$ cat src/rtl/seq_muldiv.sv
// Multi-cycle unsigned multiplier (shift-add, LSB first) and restoring divider
// (MSB first), one result bit per clock, behind a start/done handshake.
module seq_muldiv #(
  parameter int W = 16
) (
  input  logic           clk,
  input  logic           rst_n,
  input  logic           start,
  input  logic           op,
  input  logic [W-1:0]   i0,
  input  logic [W-1:0]   i1,
  output logic           busy,
  output logic           done,
  output logic [2*W-1:0] result,
  output logic           div_by_zero,
  output logic           dbg_state
);

  // Handshake: start/op/i0/i1 are sampled on a rising edge only while idle
  // (busy=0); done pulses one cycle with result/div_by_zero valid and held
  // until the next completion. busy and done are never high together.

  typedef enum logic {
    S_IDLE = 1'b0,
    S_RUN  = 1'b1
  } state_t;

  localparam int CW = $clog2(W + 1);
  localparam logic [CW-1:0] CNT_LAST = CW'(W);

  state_t        state;
  logic [CW-1:0] cnt;
  logic          op_q;
  logic [W-1:0]  opnd;   // multiplicand or divisor
  logic [W-1:0]  hi;     // product high half or partial remainder
  logic [W-1:0]  lo;     // multiplier bits / product low half, or dividend / quotient

  logic [W:0]    sum;
  logic [W:0]    shifted;
  logic [W:0]    diff;
  logic [W-1:0]  hi_nxt;
  logic [W-1:0]  lo_nxt;
  logic [CW-1:0] cnt_nxt;

  always_comb begin
    sum     = {1'b0, hi} + {1'b0, (lo[0] ? opnd : {W{1'b0}})};
    shifted = {hi, lo[W-1]};
    diff    = shifted - {1'b0, opnd};
    cnt_nxt = cnt + CW'(1);
    hi_nxt  = '0;
    lo_nxt  = '0;
    if (op_q) begin
      // A set sign bit means the trial subtract went negative: restore.
      hi_nxt = diff[W] ? shifted[W-1:0] : diff[W-1:0];
      lo_nxt = {lo[W-2:0], ~diff[W]};
    end else begin
      hi_nxt = sum[W:1];
      lo_nxt = {sum[0], lo[W-1:1]};
    end
  end

  always_ff @(posedge clk or negedge rst_n) begin
    if (!rst_n) begin
      state       <= S_IDLE;
      cnt         <= '0;
      op_q        <= 1'b0;
      opnd        <= '0;
      hi          <= '0;
      lo          <= '0;
      busy        <= 1'b0;
      done        <= 1'b0;
      result      <= '0;
      div_by_zero <= 1'b0;
    end else begin
      done <= 1'b0;
      case (state)
        S_IDLE: begin
          if (start) begin
            state <= S_RUN;
            busy  <= 1'b1;
            cnt   <= '0;
            op_q  <= op;
            opnd  <= op ? i1 : i0;
            lo    <= op ? i0 : i1;
            hi    <= '0;
          end
        end
        S_RUN: begin
          hi  <= hi_nxt;
          lo  <= lo_nxt;
          cnt <= cnt_nxt;
          if (cnt_nxt == CNT_LAST) begin
            state       <= S_IDLE;
            busy        <= 1'b0;
            done        <= 1'b1;
            result      <= {hi_nxt, lo_nxt};
            div_by_zero <= op_q && (opnd == '0);
          end
        end
        default: state <= S_IDLE;
      endcase
    end
  end

  assign dbg_state = (state == S_RUN);

endmodule
$ cat config.mk
export PLATFORM = asap7
export DESIGN_NAME = seq_muldiv
export DESIGN_NICKNAME = d
export VERILOG_FILES = /design/src/rtl/seq_muldiv.sv
export SDC_FILE = /design/constraint.sdc
export NUM_CORES = 1
export LEC_CHECK = 0
export BUFFER_PORTS_ARGS = -buffer_cell BUFx2_ASAP7_75t_R
export CORE_MARGIN = 2
export CORE_UTILIZATION = 45
export CORNER = BC
export CTS_BUF_LIST = BUFx8_ASAP7_75t_R
export DETAILED_ROUTE_END_ITERATION = 7
export HOLD_SLACK_MARGIN = 8.0
export MAX_ROUTING_LAYER = M5
export PLACE_DENSITY_LB_ADDON = 0.25
export SYNTH_ARGS = -nofsm -noshare
export SYNTH_HDL_FRONTEND = slang
export SYNTH_SLANG_ARGS = --single-unit
$ cat constraint.sdc
# times in ps, capacitances in fF
create_clock -name clk -period 560 [get_ports clk]
set_clock_uncertainty 20 [all_clocks]
set_input_delay 56 -clock clk [delete_from_list [all_inputs] [get_ports clk]]
set_output_delay 56 -clock clk [all_outputs]
set_load 1 [all_outputs]
==> flow_summary.toml <==
[floorplan]
dieArea_um2 = 406
fp.dieH_um = 20.1
start_util = 0.459
std_cell_rows = 59
io_pins = 72
coreArea_um2 = 255
die_x_um = 20.1

[grt]
grt_max_degree = 86
first_global_vias = 7910
top_usage_layer = "M2"
grt_remaining_overflow = 0
m3_usage = 0.173
grt_util_m4 = 0.0324
grt_pass1_wl_mm = 4.51
m2_usage = 0.202
grtUsageTotal = 0.113

[synth]
synthCells = 933
ys.flop_type = "DFFASRHQNx1"
avgSynthCellArea_um2 = 0.126
ys_ff_latch = 90
synthArstFlopShare = 1.00
synth_sequential_area_ratio = 0.291
synth_area_um2 = 117
ys_types = 46
ys_warn_count = 1

[cts]
cts_max_path_buffers = 2
cts_tree = "built"
clkTransAtPathRegs_ps = 17
clk_latency_ps = 45
clock_sinks = 90
h-tree-depth = 3
cts_setup_buffers = 0
holdBufCountCts = 0
cts_resized = 0
clock-root-buffer = "BUFx8"
cts_buffers = 9

[routing]
vias = 9136
route.m3.wl_mm = 1.45
via_per_inst = 7.90
drc = 0
drt-m2-wl_mm = 1.13
ant_nets = 0
dr.pass1.iters = 4
dr.first_iter.drc_count = 225
wirelength_mm = 3.02
avgRoutedWirePerCell_um = 2.61
dr_wl_m4_um = 378

[critical_path]
path_cells = "BUFx3 > OR4x1 > NOR2x1 > NAND2x1 > INVx1 > NAND2x1 > AO211x2 > AND4x1"
critPathMostFrequentCell = "NAND2x1"
critPathLaunchType = "flop"
worstSetupEndpointType = "flop"
crit_fanout = 44
slowest_delay_ps = 69
startpoint = "dbg_state"
arrival_ps = 382
crit_slowest_cell = "INVx1"
crit_type = "flop to flop"
r2r_start = "dbg_state"
required_ps = 570

[sta]
drv_slew = 0
worst_pin_slew_ps = 248
rsz0062_at_grt = "false"
setup_ws_ps = 189
setup_viol = 0
max_freq_ghz = 2.69
finalSetupTns_ps = 0
timing.final.crit_share = 0.663
hold_violations = 0
final.min_clock_period_ps = 371
maxSlewHeadroom = 0.224

[status]
status = "finished clean"

[power]
pwr_density_cell_nw_per_um2 = 23000
p_leak_nw = 70.7
vdd_drop_max_mv = 8.37

[cells_and_area]
drive_gt1_frac = 0.342
n_antenna_cell = 0
nNetsFinal = 1072
area_growth_pct = 8.73
fin_util = 0.499
num-fill-cells = 1395

[job]
max-cap-violations = 0

[placement]
dp_slack_ps = 195
dp_hpwl_mm = 2.21
port_buffers = 71
routabilityCongestion = 0.652

[hold_path]
hp-class = "input port to flop"
hold_start = "i0[2]"
==> layout by cell type (no fill, tap or decap), types with 3 or more instances in the layout <==
master and count:
INVx1 107, AO21x1 104, DFFASRHQNx1 90, TIEHIx1 90, BUFx2 71, NAND2x1 69, OA211x2 64, AND2x2 53
XNOR2x2 45, AND3x1 42, NOR2x1 33, OR2x2 30, OA21x2 23, AOI21x1 18, OR3x1 17, AND4x1 17
OAI21x1 16, AO22x1 13, MAJx2 12, AO32x1 12, AO221x1 10, OR4x1 9, OR5x1 9, BUFx8 9
XOR2x2 8, OA22x2 7, OA31x2 6, AO211x2 6, AOI22x1 5, AND5x1 5, AOI211x1 4, NAND3x1 4
BUFx3 4, NOR3x1 3, OAI22x1 3, CKINVDCx5p33 3
==> Yosys cell counts (all sizes together) (2+ instances only) <==
| cell type | n | area share |
|---|---|---|
| OR2 | 30 | 0.022 |
| FA | 2 | 0.0035 |
| AO22 | 13 | 0.015 |
| AO211 | 6 | 0.012 |
| AND5 | 5 | 0.0050 |
| AOI21 | 18 | 0.018 |
| AOI211 | 4 | 0.0060 |
| AND2 | 55 | 0.042 |
| AO222 | 2 | 0.0030 |
| DFFASRHQN | 90 | 0.29 |
| BUF | 75 | 0.053 |
| OR5 | 9 | 0.0090 |
| OAI21 | 16 | 0.016 |
| AND4 | 17 | 0.015 |
| OA21 | 23 | 0.020 |
| INV | 108 | 0.040 |
| AO221 | 10 | 0.012 |
| OR4 | 9 | 0.0078 |
| XNOR2 | 46 | 0.063 |
| XOR2 | 8 | 0.011 |
| AO31 | 2 | 0.0040 |
| NAND2 | 69 | 0.051 |
| AND3 | 42 | 0.031 |
| OAI22 | 3 | 0.0037 |
| NOR3 | 3 | 0.0041 |
| OR3 | 17 | 0.013 |
| AO32 | 12 | 0.012 |
| AOI22 | 5 | 0.0062 |
| NAND3 | 4 | 0.0055 |
| OA31 | 6 | 0.011 |
| MAJ | 12 | 0.013 |
| AO21 | 104 | 0.078 |
| OA211 | 64 | 0.064 |
| OA22 | 7 | 0.0087 |
| NOR2 | 33 | 0.025 |
==> per-stage QoR <==
step                power [mW]  hold slack (ps)  cells  cell area (um^2)
finish                    2.93             18.2   1157               127
global route              3.02             17.3   1157               127
CTS                       2.91             16.9   1157               127
detailed placement        2.72             18.8   1141               124
global placement          2.71             18.8   1141               124
floorplan                 2.52             17.3   1022               121
==> final cells by class <==
class | count | area (um^2) | share of cell area
multi-input cells | 659 | 72.2 | 0.566
flip-flops and latches | 90 | 34.1 | 0.268
repair buffers | 76 | 5.67 | 0.0445
inverters | 108 | 4.74 | 0.0372
tie cells | 90 | 3.94 | 0.0309
well taps | 118 | 3.44 | 0.0270
clock inverters | 7 | 1.84 | 0.0144
clock buffers | 9 | 1.57 | 0.0124
==> where the power goes <==
part / leakage [nW] / internal (mW) / total, mW / switching (mW)
Sequential: 10.7 / 0.433 / 0.625 / 0.192
Clock: 2.01 / 0.0846 / 0.194 / 0.110
Combinational: 58.0 / 1.10 / 2.11 / 1.01
==> per-layer routing <==
metal | vias to the layer above | part of all wire
M7 | - | 0
M6 | 0 | 0
M5 | 0 | 0.021
M4 | 52 | 0.13
M3 | 612 | 0.48
M2 | 5110 | 0.37
M1 | 3362 | -
==> sequential cells by signal, indices dropped and copies added, names as in the netlist, 5 cells and up <==
register  count
result       32
cnt           5
lo           16
opnd         16
hi           16
==> worst max-delay path, delay by kind of cell, from the launching register on <==
kind	cells	cell delay [ps]
buffers and inverters	2	111
AOI/OAI and AO/OA	1	30
DFF	1	41
and+or+nand+nor	5	147
==> cell families (layout without fill, tap and decap cells) <==
group,after synthesis,after routing,synth area share
AO/OA/AOI/OAI,298,298,0.294
AND/OR/NAND/NOR,293,293,0.231
buffers and inverters,183,200,0.0931
flip-flops,90,90,0.291
XOR/XNOR,54,54,0.0740
adder cells (fa/ha/maj),14,14,0.0169
other,1,90,0.000373
==> path summary, 6_finish.rpt <==
path / end / cells past startpoint / slack, ps
hold / removal: opnd[2] / 4 / 18
setup reg to reg: result[31] / 8 / 189
setup / recovery: result[31] / 8 / 189
max in group asynchronous: hi[5] / 2 / 382
hold reg to reg: result[17] / 1 / 19
min in group asynchronous: cnt[2] / 1 / 30
Note: power is estimated with default switching activity, not from simulation.
